`src/rtl/go_sync_n.sv`:
```
// go_sync_n: clocked iteration controller for a 4-phase handshake ring.
// It takes one handshake on the outer channel (lr/la). It then runs a
// run-time programmed number of handshakes on the inner channel (rr/ra).
// While it does so it provides the iteration index, a last-iteration flag
// and a one-cycle capture strobe.
// Optional feature macro: GO_SYNC_ABORT_EN adds the abort input and the
// aborted output. An abort ends the transaction early, but only after the
// inner handshake in progress has completed.
module go_sync_n #(
    parameter int CNT_W = 7,
    parameter int SYNC  = 2
) (
    input  logic             clk,
    input  logic             rst_,
    input  logic             lr,
    output logic             la,
    input  logic [CNT_W-1:0] iters,
    output logic             rr,
    input  logic             ra,
    output logic [CNT_W-1:0] idx,
    output logic             last,
    output logic             ck
`ifdef GO_SYNC_ABORT_EN
    ,
    input  logic             abort,
    output logic             aborted
`endif
);

    localparam logic [CNT_W-1:0] ONE = CNT_W'(1'b1);

`ifdef GO_SYNC_ABORT_EN
    localparam int NIN = 3;
`else
    localparam int NIN = 2;
`endif

    typedef enum logic [1:0] {
        ST_IDLE = 2'd0,
        ST_REQ  = 2'd1,
        ST_RTZ  = 2'd2,
        ST_ACK  = 2'd3
    } state_t;

    // Raw asynchronous inputs gathered so one synchroniser chain serves all.
    logic [NIN-1:0] in_raw_s;
    logic [NIN-1:0] in_sync_s;
    logic           lr_s;
    logic           ra_s;
    logic           abort_s;

`ifdef GO_SYNC_ABORT_EN
    assign in_raw_s = {abort, ra, lr};
    assign abort_s  = in_sync_s[2];
`else
    assign in_raw_s = {ra, lr};
    assign abort_s  = 1'b0;
`endif
    assign lr_s = in_sync_s[0];
    assign ra_s = in_sync_s[1];

    generate
        if (SYNC == 0) begin : g_nosync
            assign in_sync_s = in_raw_s;
        end else begin : g_sync
            logic [NIN-1:0] sync_r [SYNC];

            // Shift each input through SYNC flops so it is resolved before use.
            always_ff @(posedge clk or negedge rst_) begin
                if (!rst_) begin
                    for (int i = 0; i < SYNC; i++) begin
                        sync_r[i] <= '0;
                    end
                end else begin
                    sync_r[0] <= in_raw_s;
                    for (int i = 1; i < SYNC; i++) begin
                        sync_r[i] <= sync_r[i-1];
                    end
                end
            end

            assign in_sync_s = sync_r[SYNC-1];
        end
    endgenerate

    state_t           state_r, state_nx_s;
    logic [CNT_W-1:0] lim_r, lim_nx_s;
    logic [CNT_W-1:0] idx_r, idx_nx_s;
    logic             la_r, la_nx_s;
    logic             rr_r, rr_nx_s;
    logic             ck_r, ck_nx_s;
    logic             last_r, last_nx_s;
    logic             abort_pend_r, abort_pend_nx_s;
    logic             aborted_r, aborted_nx_s;

    logic [CNT_W-1:0] lim_m1_s;
    logic [CNT_W-1:0] idx_inc_s;
    logic             abort_hit_s;

    assign lim_m1_s    = lim_r - ONE;
    assign idx_inc_s   = idx_r + ONE;
    assign abort_hit_s = abort_pend_r | abort_s;

    // Next-state and next-output decode; every output is a registered value.
    always_comb begin
        state_nx_s      = state_r;
        lim_nx_s        = lim_r;
        idx_nx_s        = idx_r;
        la_nx_s         = la_r;
        rr_nx_s         = rr_r;
        ck_nx_s         = 1'b0;
        last_nx_s       = last_r;
        abort_pend_nx_s = abort_pend_r;
        aborted_nx_s    = aborted_r;
        case (state_r)
            ST_IDLE: begin
                if (lr_s) begin
                    lim_nx_s = iters;
                    idx_nx_s = '0;
                    if (iters == '0) begin
                        la_nx_s    = 1'b1;
                        state_nx_s = ST_ACK;
                    end else begin
                        rr_nx_s    = 1'b1;
                        last_nx_s  = (iters == ONE);
                        state_nx_s = ST_REQ;
                    end
                end else begin
                    state_nx_s = ST_IDLE;
                end
            end
            ST_REQ: begin
                abort_pend_nx_s = abort_hit_s;
                if (ra_s) begin
                    rr_nx_s    = 1'b0;
                    ck_nx_s    = 1'b1;
                    state_nx_s = ST_RTZ;
                end else begin
                    state_nx_s = ST_REQ;
                end
            end
            ST_RTZ: begin
                abort_pend_nx_s = abort_hit_s;
                if (!ra_s) begin
                    // The handshake is back at zero; finish or start the next one.
                    if ((idx_r == lim_m1_s) || abort_hit_s) begin
                        la_nx_s         = 1'b1;
                        last_nx_s       = 1'b0;
                        aborted_nx_s    = abort_hit_s;
                        abort_pend_nx_s = 1'b0;
                        state_nx_s      = ST_ACK;
                    end else begin
                        idx_nx_s   = idx_inc_s;
                        last_nx_s  = (idx_inc_s == lim_m1_s);
                        rr_nx_s    = 1'b1;
                        state_nx_s = ST_REQ;
                    end
                end else begin
                    state_nx_s = ST_RTZ;
                end
            end
            ST_ACK: begin
                if (!lr_s) begin
                    la_nx_s      = 1'b0;
                    idx_nx_s     = '0;
                    aborted_nx_s = 1'b0;
                    state_nx_s   = ST_IDLE;
                end else begin
                    state_nx_s = ST_ACK;
                end
            end
            default: begin
                state_nx_s      = ST_IDLE;
                la_nx_s         = 1'b0;
                rr_nx_s         = 1'b0;
                last_nx_s       = 1'b0;
                idx_nx_s        = '0;
                abort_pend_nx_s = 1'b0;
                aborted_nx_s    = 1'b0;
            end
        endcase
    end

    // State and output registers. Reset abandons any transaction in flight.
    always_ff @(posedge clk or negedge rst_) begin
        if (!rst_) begin
            state_r      <= ST_IDLE;
            lim_r        <= '0;
            idx_r        <= '0;
            la_r         <= 1'b0;
            rr_r         <= 1'b0;
            ck_r         <= 1'b0;
            last_r       <= 1'b0;
            abort_pend_r <= 1'b0;
            aborted_r    <= 1'b0;
        end else begin
            state_r      <= state_nx_s;
            lim_r        <= lim_nx_s;
            idx_r        <= idx_nx_s;
            la_r         <= la_nx_s;
            rr_r         <= rr_nx_s;
            ck_r         <= ck_nx_s;
            last_r       <= last_nx_s;
            abort_pend_r <= abort_pend_nx_s;
            aborted_r    <= aborted_nx_s;
        end
    end

    assign la   = la_r;
    assign rr   = rr_r;
    assign ck   = ck_r;
    assign last = last_r;
    assign idx  = idx_r;
`ifdef GO_SYNC_ABORT_EN
    assign aborted = aborted_r;
`endif

endmodule

```
`config.mk`:
```
export PLATFORM = asap7
export DESIGN_NAME = go_sync_n
export DESIGN_NICKNAME = d
export VERILOG_FILES = /design/src/rtl/go_sync_n.sv
export SDC_FILE = /design/constraint.sdc
export NUM_CORES = 1
export LEC_CHECK = 0
export ABC_AREA = 1
export BUFFER_PORTS_ARGS = -buffer_cell BUFx2_ASAP7_75t_R
export CAP_MARGIN = 20
export CORE_MARGIN = 1
export CORE_UTILIZATION = 50
export CORNER = WC
export DETAILED_ROUTE_END_ITERATION = 16
export GPL_ROUTABILITY_DRIVEN = 0
export PLACE_DENSITY = 0.7
export SLEW_MARGIN = 20
export SYNTH_ARGS = -nofsm -noshare
export SYNTH_HDL_FRONTEND = slang
export SYNTH_SLANG_ARGS = --single-unit
```
`constraint.sdc`:
```
# times in ps, capacitances in fF
create_clock -name clk -period 540 [get_ports clk]
set_clock_uncertainty 5 [all_clocks]
set_input_delay 54 -clock clk [delete_from_list [all_inputs] [get_ports clk]]
set_output_delay 54 -clock clk [all_outputs]
set_load 0.5 [all_outputs]
```
==> metrics.log, run 1 <==
[metrics] synthesized netlist cell count: between 200 and 250
[metrics] M2 Usage GRT: ~16%
[metrics] fraction of final layout cells sized beyond drive strength 1: 29.93%
[metrics] ANT cells: 0
[metrics] CTS H-tree depth: 1
[metrics] Worst Setup End Kind: register
[metrics] CTS Buffer Depth: 2
[metrics] flip-flop cell with the highest count after synthesis: DFFASRHQNx1_ASAP7_75t_R
[metrics] Switching Fraction: approximately half
[metrics] via count of the routed design: between 1.5k and 2k
[metrics] required time of the worst setup path: 591 ps
[metrics] count leader, synth: NAND2x1_ASAP7_75t_R
[metrics] sequential cell area fraction in the yosys report: a little under a third
[metrics] internal power consumption: 0.1306 mW
[metrics] most used standard cells in the synthesized netlist: NAND2x1_ASAP7_75t_R (35), INVx1_ASAP7_75t_R (29), NOR2x1_ASAP7_75t_R (29), DFFASRHQNx1_ASAP7_75t_R (24), OAI21x1_ASAP7_75t_R (17)
[metrics] total count of hold-check failures in the final report: 0
[metrics] detailed placement HPWL: between 300 and 400 um
[metrics] most heavily used metal layer in global routing: M2
[metrics] distinct cell type count of the synthesized netlist: 28
[metrics] crit share post-route: 95.83%
[metrics] initial standard-cell utilization of the core: between 50% and 60%
[metrics] standard cell core area: about 55 sq um
[metrics] power spent charging and discharging nets: about 0.14 mW
[metrics] final core utilization: approximately 62%
[metrics] pre-CTS setup slack: roughly 22 ps
[metrics] type of the worst min-delay path: in -> async
[metrics] critical path start-end classification: reg -> reg
[metrics] RSZ-0062 raised after global routing: no
[metrics] number of sinks on the clock net: 24
[metrics] minimum clock period after layout: 517.5 ps
[metrics] peak ir drop on the vdd network: approximately 1.9 mV
[metrics] clock insertion delay at the later pin of the skew report: between 70 and 80 ps
[metrics] slew margin rel.: between 40% and 50%
[metrics] Die Width: ~9.6 um
[metrics] compound-cell area share of the yosys netlist: around 17%
[metrics] WL/cell: 1.402 um
[metrics] PD cells: slightly below 8000 nW/um^2
[metrics] slew of the pin with the lowest slew margin: 166.0 ps
[metrics] M4 Use GR: 1.858%
[metrics] synth-to-layout area growth: 17.14%
[metrics] Min Hold Slack: between 8 and 9 ps
[metrics] first-pass GRT wire length: slightly above 800 um
[metrics] post-CTS clock slew at the launch and capture registers of the worst setup and hold paths: ~67 ps
[metrics] Initial DRC Count: 26
[metrics] static leakage power: about 320 nW
[metrics] maximum clock frequency: 1932 MHz
[metrics] gr usage total: ~7.0%
[metrics] largest family of logic cells by synthesized area: simple AND/OR/NAND/NOR gates
[metrics] proportion of netlist area held by the largest area contributor: a little under a third
[metrics] FP Rows: 27
[metrics] Fin Setup TNS: 0 ps
[metrics] I/O pins: 22
[metrics] router iterations before antenna repair: 2
[metrics] final design area excluding fillers: 34.07 sq um
[metrics] arrival time at the worst endpoint: 569 ps
[metrics] global-route congestion overflow total: 0
[metrics] area of placed instances: around 33 sq um
[metrics] number of pins with negative max-slew slack in the final report: 0
[metrics] share of total power in combinational logic: between 60% and 70%
[metrics] adder and majority cell fraction of the synthesized area: 0%
[metrics] mean area per synthesized cell: around 0.13 sq um
[metrics] number of warnings reported in the yosys synthesis log: 1
[metrics] number of violations of the max-capacitance limit: 0
[metrics] vias in the first global route: between 1.5k and 2k
[metrics] final antenna-violating net count: 0
[metrics] post-layout net count: a little under 300
[metrics] outcome: completed
[metrics] Worst Setup Start Kind: register
[metrics] DRC errors left: 0
[metrics] clock tree from TritonCTS: built
[metrics] clock root cell: BUFx2_ASAP7_75t_R
[metrics] final setup slack of the worst path: ~22 ps
[metrics] share of flip-flops with an asynchronous set or reset after synthesis: between 90% and 100%
[metrics] main area contributors after synthesis: DFFASRHQNx1_ASAP7_75t_R (31%), NAND2x1_ASAP7_75t_R (11%), NOR2x1_ASAP7_75t_R (8.7%), OAI21x1_ASAP7_75t_R (6.8%), AOI21x1_ASAP7_75t_R (5.6%)
[metrics] Reg power frac: roughly 25%
[metrics] TritonCTS buffer count: 3
[metrics] post-synthesis simple-gate area fraction: 37.04%
[metrics] drt via density: roughly 5.6
[metrics] cell type with the highest aggregate area in the netlist: DFFASRHQNx1_ASAP7_75t_R
[metrics] pin count of the biggest net entering global routing: 25
[metrics] chip height: around 9.6 um
[metrics] netlist area before placement: 29.09 sq um
[metrics] Post-CTS Resized: 0
[metrics] Die ar.: roughly 90 sq um
[metrics] maximum fanout encountered on the critical timing path: 7
[metrics] setup violators final: 0
[metrics] M3 layer usage reported by global route: between 10% and 20%
[metrics] input/output buffers: 21
[metrics] FF+latch count, synth: 24
[metrics] relative contribution of the clock network to total power: between 6 and 7%
[metrics] post-synthesis xor/xnor area fraction: a little over 7%
[metrics] total routed wirelength: 474 um
[what timing repair did]
action | 4_1_cts | 5_1_grt
endpoints found under the setup margin | 0 | 6
hold endpoints to repair | 27 | 0
setup buffers | 0 | 5
hold buffers | 6 | 0
[through the flow]
step,cells,power [mW]
final,338,0.2663
after detailed placement,323,0.2451
after global routing,338,0.2800
after floorplan,250,0.2256
after global placement,323,0.2444
after CTS,333,0.2642
[layer usage]
layer,routed length [um],vias up
M6,0,0
M3,232,66
M1,-,791
M2,197,1006
M5,12,0
M4,32,16
M7,0,-
[power groups by stage]
stage	clock (mW)	sequential (mW)	combinational [mW]
global placement	0	0.0678	0.177
global route	0.0200	0.0676	0.192
floorplan	0	0.0642	0.161
detailed placement	0	0.0680	0.177
CTS	0.0190	0.0668	0.179
finish	0.0184	0.0664	0.181
[critical path, stage by stage, from the launching register on]
cell                     delay (ps)
DFFASRHQNx1_ASAP7_75t_R         130
NAND2x2_ASAP7_75t_R              55
BUFx2_ASAP7_75t_R                42
OAI21x1_ASAP7_75t_R              19
NAND2x2_ASAP7_75t_R              24
XOR2x2_ASAP7_75t_R               46
NAND2x1_ASAP7_75t_R              26
NOR3x1_ASAP7_75t_R               32
AOI21x1_ASAP7_75t_R              67
NAND2x1_ASAP7_75t_R              29
NAND2x1_ASAP7_75t_R              22
[final timing paths]
path | from | end | slack (ps) | depth (start not counted)
worst max-delay path | lim_r[1] | idx[2] | 22 | 10
min in group clk | ra | g_sync.sync_r[3] | 13 | 3
worst min register to register | g_sync.sync_r[3] | in_sync_s[1] | 61 | 1
max in group asynchronous | rst_ | lim_r[4] | 474 | 2
worst min-delay path | rst_ | idx[4] | 9 | 2
worst max register to register | lim_r[1] | idx[2] | 22 | 10
[cell usage in the layout (no fill, tap or decap), drive strengths merged]
| cell | netlist | routed |
|---|---|---|
| NAND2 | 41 | 41 |
| BUF | 5 | 38 |
| INV | 36 | 37 |
| NOR2 | 32 | 32 |
| DFFASRHQN | 24 | 24 |
| TIEHI | 1 | 24 |
| OAI21 | 17 | 17 |
| AOI21 | 14 | 14 |
| XOR2 | 12 | 12 |
| AND2 | 11 | 11 |
| AO21 | 8 | 8 |
| NAND3 | 7 | 7 |
| OA21 | 5 | 5 |
| AND3 | 4 | 4 |
| NOR3 | 4 | 4 |
| OR3 | 2 | 2 |
| AND4 | 1 | 1 |
| AND5 | 1 | 1 |
| AO32 | 1 | 1 |
| XNOR2 | 1 | 1 |
[sequential cells by signal (all words and copies together), names as in the netlist]
signal,flops
rr,1
lim_r,7
ck,1
idx,7
state_r,2
last,1
in_sync_s,2
g_sync.sync_r,2
la,1
[kinds of logic after synthesis]
family,Yosys count
AO/OA/AOI/OAI,45
AND/OR/NAND/NOR,103
other,1
buffers and inverters,41
XOR/XNOR,13
flip-flops,24
[cell type report]
class / instances / area, sq um
clock buffers: 3 / 0.2187
flip-flops and latches: 24 / 9.098
repair buffers: 35 / 2.552
multi-input cells: 161 / 17.83
tie cells: 24 / 1.050
fillers: 335 / 21.04
inverters: 36 / 1.677
well taps: 54 / 1.575
clock inverters: 1 / 0.07290
No activity file was read; power rests on OpenSTA's default activity.
==> run 2: changes to the inputs <==
- GPL_TIMING_DRIVEN: unset -> 0
==> run 2 against run 1 <==
Compared with the run above: combinational power increased by 3%; sequential share of layout area shrank 0.18 points; worst setup slack lost 4.8 ps; first-iteration DRC count is 7.7% lower; final cell count increased by 0.59%; cell area up 0.68%; count of clock-buffer cells in the layout unchanged; routed wire length is 0.63% lower; total power up 1.2%; critical path type unchanged; critical endpoint is now idx[0].
==> metrics.log, run 2 (same netlist as run 1, synthesis figures left out) <==
[metrics] critical path start-end classification: reg -> reg
[metrics] r2r endpoint: idx[0]
[metrics] total routed wirelength: 471 um
[metrics] Reg power frac: roughly a quarter
[metrics] Die Width: between 9 and 10 um
[metrics] global-route congestion overflow total: 0
[metrics] CTS Buffer Depth: 2
[metrics] type of the worst min-delay path: in -> async
[metrics] PD cells: just under 8000 nW/um^2
[metrics] total count of hold-check failures in the final report: 0
[metrics] clock root cell: BUFx2_ASAP7_75t_R
[metrics] dpl cells: about 330
[metrics] pin count of the biggest net entering global routing: 25
[metrics] internal power consumption: between 0.1 and 0.15 mW
[metrics] drt via density: roughly 5.7
[metrics] standard cell core area: between 50 and 60 sq um
[metrics] Switching Fraction: 50.67%
[metrics] clock insertion delay at the later pin of the skew report: about 76 ps
[metrics] Die ar.: between 90 and 100 sq um
[metrics] fraction of final layout cells sized beyond drive strength 1: about 30%
[metrics] slew margin rel.: approximately half
[metrics] Fin Setup TNS: 0 ps
[metrics] post-CTS clock slew at the launch and capture registers of the worst setup and hold paths: 70 ps
[metrics] arrival time at the worst endpoint: approximately 570 ps
[metrics] synth-to-layout area growth: 17.95%
[metrics] power spent charging and discharging nets: roughly 0.14 mW
[metrics] share of total power in combinational logic: 69.5%
[metrics] static leakage power: between 300 and 400 nW
[metrics] non-filler cells, final: 340
[metrics] clock tree from TritonCTS: built
[metrics] slew of the pin with the lowest slew margin: 165.1 ps
[metrics] via count of the routed design: approximately 1.9k
[metrics] detailed placement HPWL: 378.6 um
[metrics] final total power: 0.2695 mW
[metrics] maximum cell stage delay along the critical path: around 130 ps
[metrics] CTS H-tree depth: 1
[metrics] DRC errors left: 0
[metrics] number of violations of the max-capacitance limit: 0
[metrics] number of sinks on the clock net: 24
[metrics] pre-CTS setup slack: 5.546 ps
[metrics] router iterations before antenna repair: 2
[metrics] minimum clock period after layout: 522.3 ps
[metrics] final setup slack of the worst path: 17.74 ps
[metrics] outcome: completed
[metrics] peak ir drop on the vdd network: between 2 and 3 mV
[metrics] R2R Setup Slk: 18 ps
[metrics] final antenna-violating net count: 0
[metrics] slowest stage cell, crit path: DFFASRHQNx1_ASAP7_75t_R
[metrics] I/O pins: 22
[metrics] maximum clock frequency: around 1900 MHz
[metrics] initial standard-cell utilization of the core: a little over half
[metrics] crit share post-route: a little over nine tenths
[metrics] input/output buffers: 21
[metrics] maximum fanout encountered on the critical timing path: 7
[metrics] vias in the first global route: about 1.8k
[metrics] relative contribution of the clock network to total power: approximately 7%
[metrics] WL/cell: 1.385 um
[metrics] post-layout net count: between 200 and 300
[metrics] setup violators final: 0
[metrics] required time of the worst setup path: just under 600 ps
[metrics] chip height: about 9.6 um
[metrics] Buf/Inv on CP: 1
[metrics] reg2reg path depth: 10
[metrics] Initial DRC Count: 24
[metrics] final core utilization: between 60% and 70%
[metrics] number of pins with negative max-slew slack in the final report: 0
[metrics] critical path's top delay family: simple AND/OR/NAND/NOR gates
[metrics] first-pass GRT wire length: 765 um
[metrics] reg-to-reg critical path startpoint: lim_r[1]
[metrics] gr usage total: between 6 and 7%
[metrics] Worst Setup End Kind: register
[metrics] FP Rows: 27
[metrics] TritonCTS buffer count: 3
[metrics] most common library cell in the layout ignoring fill and taps: BUFx2_ASAP7_75t_R
[metrics] cell chain of the critical path: NAND2x2 > NOR2x1 > NAND2x1 > OAI21x1 > AOI21x1 > NOR2x1 > NOR3x1 > AOI21x1 > BUFx3 > OAI21x1
[metrics] Worst Setup Start Kind: register
[metrics] ANT cells: 0
[metrics] top library cells by usage in the layout, fill and taps aside: BUFx2_ASAP7_75t_R (36), NAND2x1_ASAP7_75t_R (35), INVx1_ASAP7_75t_R (29), NOR2x1_ASAP7_75t_R (29)
==> run 2: cell count changes in the layout (fill, tap and decap cells not counted) <==
cell and change:
BUFx3_ASAP7_75t_R +3, BUFx2_ASAP7_75t_R -2, BUFx5_ASAP7_75t_R +1
==> run 2: final cells by class <==
class,instances,area (sq um)
tie,24,1.050
sequential,24,9.098
fill,336,20.81
clock buffer,3,0.2187
buffer,5,0.4374
timing repair buffer,32,2.347
clock inverter,1,0.07290
tap,54,1.575
inverter,36,1.677
multi-input combinational,161,17.83
==> run 2: timing repair <==
action | 4_1_cts | 5_1_grt
pin swaps | 0 | 2
hold endpoints to repair | 27 | 0
gates resized for setup | 0 | 0
setup endpoints to repair | 6 | 6
hold buffers | 6 | 0
setup buffers | 1 | 4
==> run 2: worst max-delay path by stage <==
stage                   from      to  slack [ps]  cells after the start
floorplan           lim_r[1]  idx[1]          56                      9
global placement    lim_r[1]  idx[1]           5                      9
detailed placement  lim_r[1]  idx[1]           6                      9
CTS                 lim_r[4]  idx[1]           3                      9
global route        lim_r[1]  idx[0]          -3                     10
finish              lim_r[1]  idx[0]          18                     10
==> run 2: routing by layer <==
layer,wire length (um),vias up,share of wire [%],GRT usage (%)
M2,189,1029,40,15.98
M6,0,0,0,0
M7,0,-,0,0
M3,230,90,49,12.81
M1,-,794,-,-
M5,10,0,2.1,1.656
M4,39,11,8.3,1.767
==> run 2: metrics by stage <==
step / hold WS [ps] / instance area [sq um]
3_3_place_gp: 55.85 / 33.20
2_1_floorplan: 20.75 / 30.09
5_1_grt: 9.550 / 34.31
4_1_cts: 9.576 / 34.00
6_report: 8.774 / 34.31
3_5_place_dp: 55.88 / 33.20
==> run 2: power by group through the flow <==
| stage | Clock [mW] | Sequential [mW] | Combinational (mW) |
|---|---|---|---|
| after detailed placement | 0 | 0.0656 | 0.181 |
| after global routing | 0.0197 | 0.0644 | 0.197 |
| after global placement | 0 | 0.0653 | 0.180 |
| final | 0.0188 | 0.0635 | 0.187 |
| after floorplan | 0 | 0.0642 | 0.161 |
| after CTS | 0.0190 | 0.0640 | 0.184 |
==> run 3: changes to the inputs <==
- REMOVE_ABC_BUFFERS: unset -> 1
==> run 3 against run 2 <==
Compared with the run above: register-to-register slack better by 5 ps; total power is 3.0% higher; fmax is 0.99% higher; count of clock-buffer cells in the layout stayed put; routed wire length is 0.85% higher; clock power hardly changed; sequential power increased by 6.0%; first-iteration DRC count is 38% lower; die area unchanged; cell area grew 1.5%; global-route usage rose by 0.46 points; flip-flop and latch count did not move; critical path type unchanged; highest routed layer unchanged.
==> metrics.log, run 3 (same netlist as run 1, synthesis figures left out) <==
[metrics] input/output buffers: 21
[metrics] gr usage total: between 7 and 8%
[metrics] fraction of final layout cells sized beyond drive strength 1: 31.85%
[metrics] static leakage power: 336.5 nW
[metrics] total routed wirelength: about 480 um
[metrics] standard cell core area: about 55 sq um
[metrics] router iterations before antenna repair: 3
[metrics] first-pass GRT wire length: roughly 830 um
[metrics] outcome: completed
[metrics] clock root cell: BUFx2_ASAP7_75t_R
[metrics] Worst Setup Start Kind: register
[metrics] total count of hold-check failures in the final report: 0
[metrics] final antenna-violating net count: 0
[metrics] pre-CTS setup slack: 5.415 ps
[metrics] number of pins with negative max-slew slack in the final report: 0
[metrics] synth-to-layout area growth: 19.75%
[metrics] required time of the worst setup path: a little under 600 ps
[metrics] maximum clock frequency: slightly below 2000 MHz
[metrics] Worst Setup End Kind: register
[metrics] RSZ-0062 raised after global routing: yes
[metrics] Min Hold Slack: around 9.3 ps
[metrics] number of violations of the max-capacitance limit: 0
[metrics] most common library cell in the layout ignoring fill and taps: BUFx2_ASAP7_75t_R
[metrics] maximum cell stage delay along the critical path: about 130 ps
[metrics] CTS H-tree depth: 1
[metrics] critical path's top delay family: simple AND/OR/NAND/NOR gates
[metrics] via count of the routed design: approximately 2k
[metrics] arrival time at the worst endpoint: about 560 ps
[metrics] cell chain of the critical path: NAND2x2 > NOR3x2 > NAND3x1 > AOI21x1 > NOR2x1 > NOR3x1 > AOI21x1 > NAND2x1 > NAND2x1
[metrics] TritonCTS buffer count: 3
[metrics] post-layout net count: approximately 300
[metrics] global-route congestion overflow total: 0
[metrics] I/O pins: 22
[metrics] ANT cells: 0
[metrics] maximum fanout encountered on the critical timing path: 7
[metrics] chip height: about 9.6 um
[metrics] top library cells by usage in the layout, fill and taps aside: BUFx2_ASAP7_75t_R (42), NAND2x1_ASAP7_75t_R (35), INVx1_ASAP7_75t_R (29), NOR2x1_ASAP7_75t_R (29)
[metrics] detailed placement HPWL: 372.5 um
[metrics] setup violators final: 0
[metrics] Initial DRC Count: 15
[metrics] Die Width: roughly 9.6 um
[metrics] slew of the pin with the lowest slew margin: 167.3 ps
[metrics] WL/cell: around 1.4 um
[metrics] vias in the first global route: approximately 1.9k
[metrics] drt via density: between 5 and 6
[metrics] crit share post-route: between 90% and 100%
[metrics] minimum clock period after layout: between 500 and 600 ps
[metrics] slowest stage cell, crit path: DFFASRHQNx1_ASAP7_75t_R
[metrics] critical path start-end classification: reg -> reg
[metrics] DRC errors left: 0
[metrics] PD cells: 7968 nW/um^2
[metrics] number of sinks on the clock net: 24
[metrics] initial standard-cell utilization of the core: between 50% and 60%
[metrics] peak ir drop on the vdd network: approximately 2.1 mV
[metrics] pin count of the biggest net entering global routing: 25
[metrics] FP Rows: 27
[metrics] slew margin rel.: between 40 and 50%
[metrics] type of the worst min-delay path: in -> async
[metrics] final setup slack of the worst path: about 23 ps
[metrics] Die ar.: a little over 90 sq um
[metrics] clock insertion delay at the later pin of the skew report: approximately 77 ps
[metrics] Buf/Inv on CP: 0
[metrics] CTS Buffer Depth: 2
[metrics] post-CTS clock slew at the launch and capture registers of the worst setup and hold paths: between 70 and 80 ps
[metrics] clock tree from TritonCTS: built
[run 3: changes by cell type in the layout (fill, tap and decap cells not counted), sizes merged]
| cell | change |
|---|---|
| BUF | +6 |
[run 3: worst paths after layout]
path / startpoint / to / slack, ps / depth (start not counted)
worst min register to register: g_sync.sync_r[3] / in_sync_s[1] / 61 / 1
worst max register to register: lim_r[1] / idx[4] / 23 / 9
min in group clk: iters[3] / lim_r[3] / 11 / 3
max in group asynchronous: rst_ / state_r[1] / 475 / 2
worst max-delay path: lim_r[1] / idx[4] / 23 / 9
worst min-delay path: rst_ / idx[2] / 9 / 2
[run 3: worst register-to-register path: cells and delay by family, from the launching register on]
kind / cells / stage delay (ps)
and+or+nand+nor: 7 / 273
AOI/OAI and AO/OA: 2 / 88
DFF: 1 / 128
[run 3: per-stage QoR]
stage	cells	util (%)	TNS (ps)	cell area, sq um	total power [mW]
after global placement	320	59.44	0	32.76	0.2420
after CTS	332	61.03	0	33.64	0.2636
final	346	63.20	0	34.83	0.2775
after global routing	346	63.20	-12.24	34.83	0.2907
after floorplan	245	-	0	29.66	0.2221
after detailed placement	320	59.44	0	32.76	0.2431
[run 3: layout make-up]
| class | count | area (sq um) |
|---|---|---|
| Clock inverter | 1 | 0.07290 |
| Timing Repair Buffer | 43 | 3.310 |
| Fill cell | 331 | 20.28 |
| Multi-Input combinational cell | 161 | 17.83 |
| Inverter | 36 | 1.677 |
| Tap cell | 54 | 1.575 |
| Sequential cell | 24 | 9.098 |
| Tie cell | 24 | 1.050 |
| Clock buffer | 3 | 0.2187 |
[run 3: per-layer routing]
metal  wire, um  track usage (%)  part of all wire, %
M6            0                0                    0
M2          198            17.01                   42
M4           33            1.541                  6.9
M7            0                0                    0
M3          230            14.08                   48
M5           13            1.750                  2.7
[run 3: report_power, final]
group          leakage, nW  internal, mW  switching [mW]
combinational          279        0.0812           0.110
clock                 3.89       0.00522          0.0135
sequential            54.0        0.0525          0.0147
[run 3: what timing repair did]
item / 4_1_cts / 5_1_grt
hold buffers: 6 / 0
setup buffers: 2 / 14
endpoints found under the hold margin: 27 / 0
gates resized for setup: 0 / 1
endpoints found under the setup margin: 6 / 6
pin swaps: 0 / 10
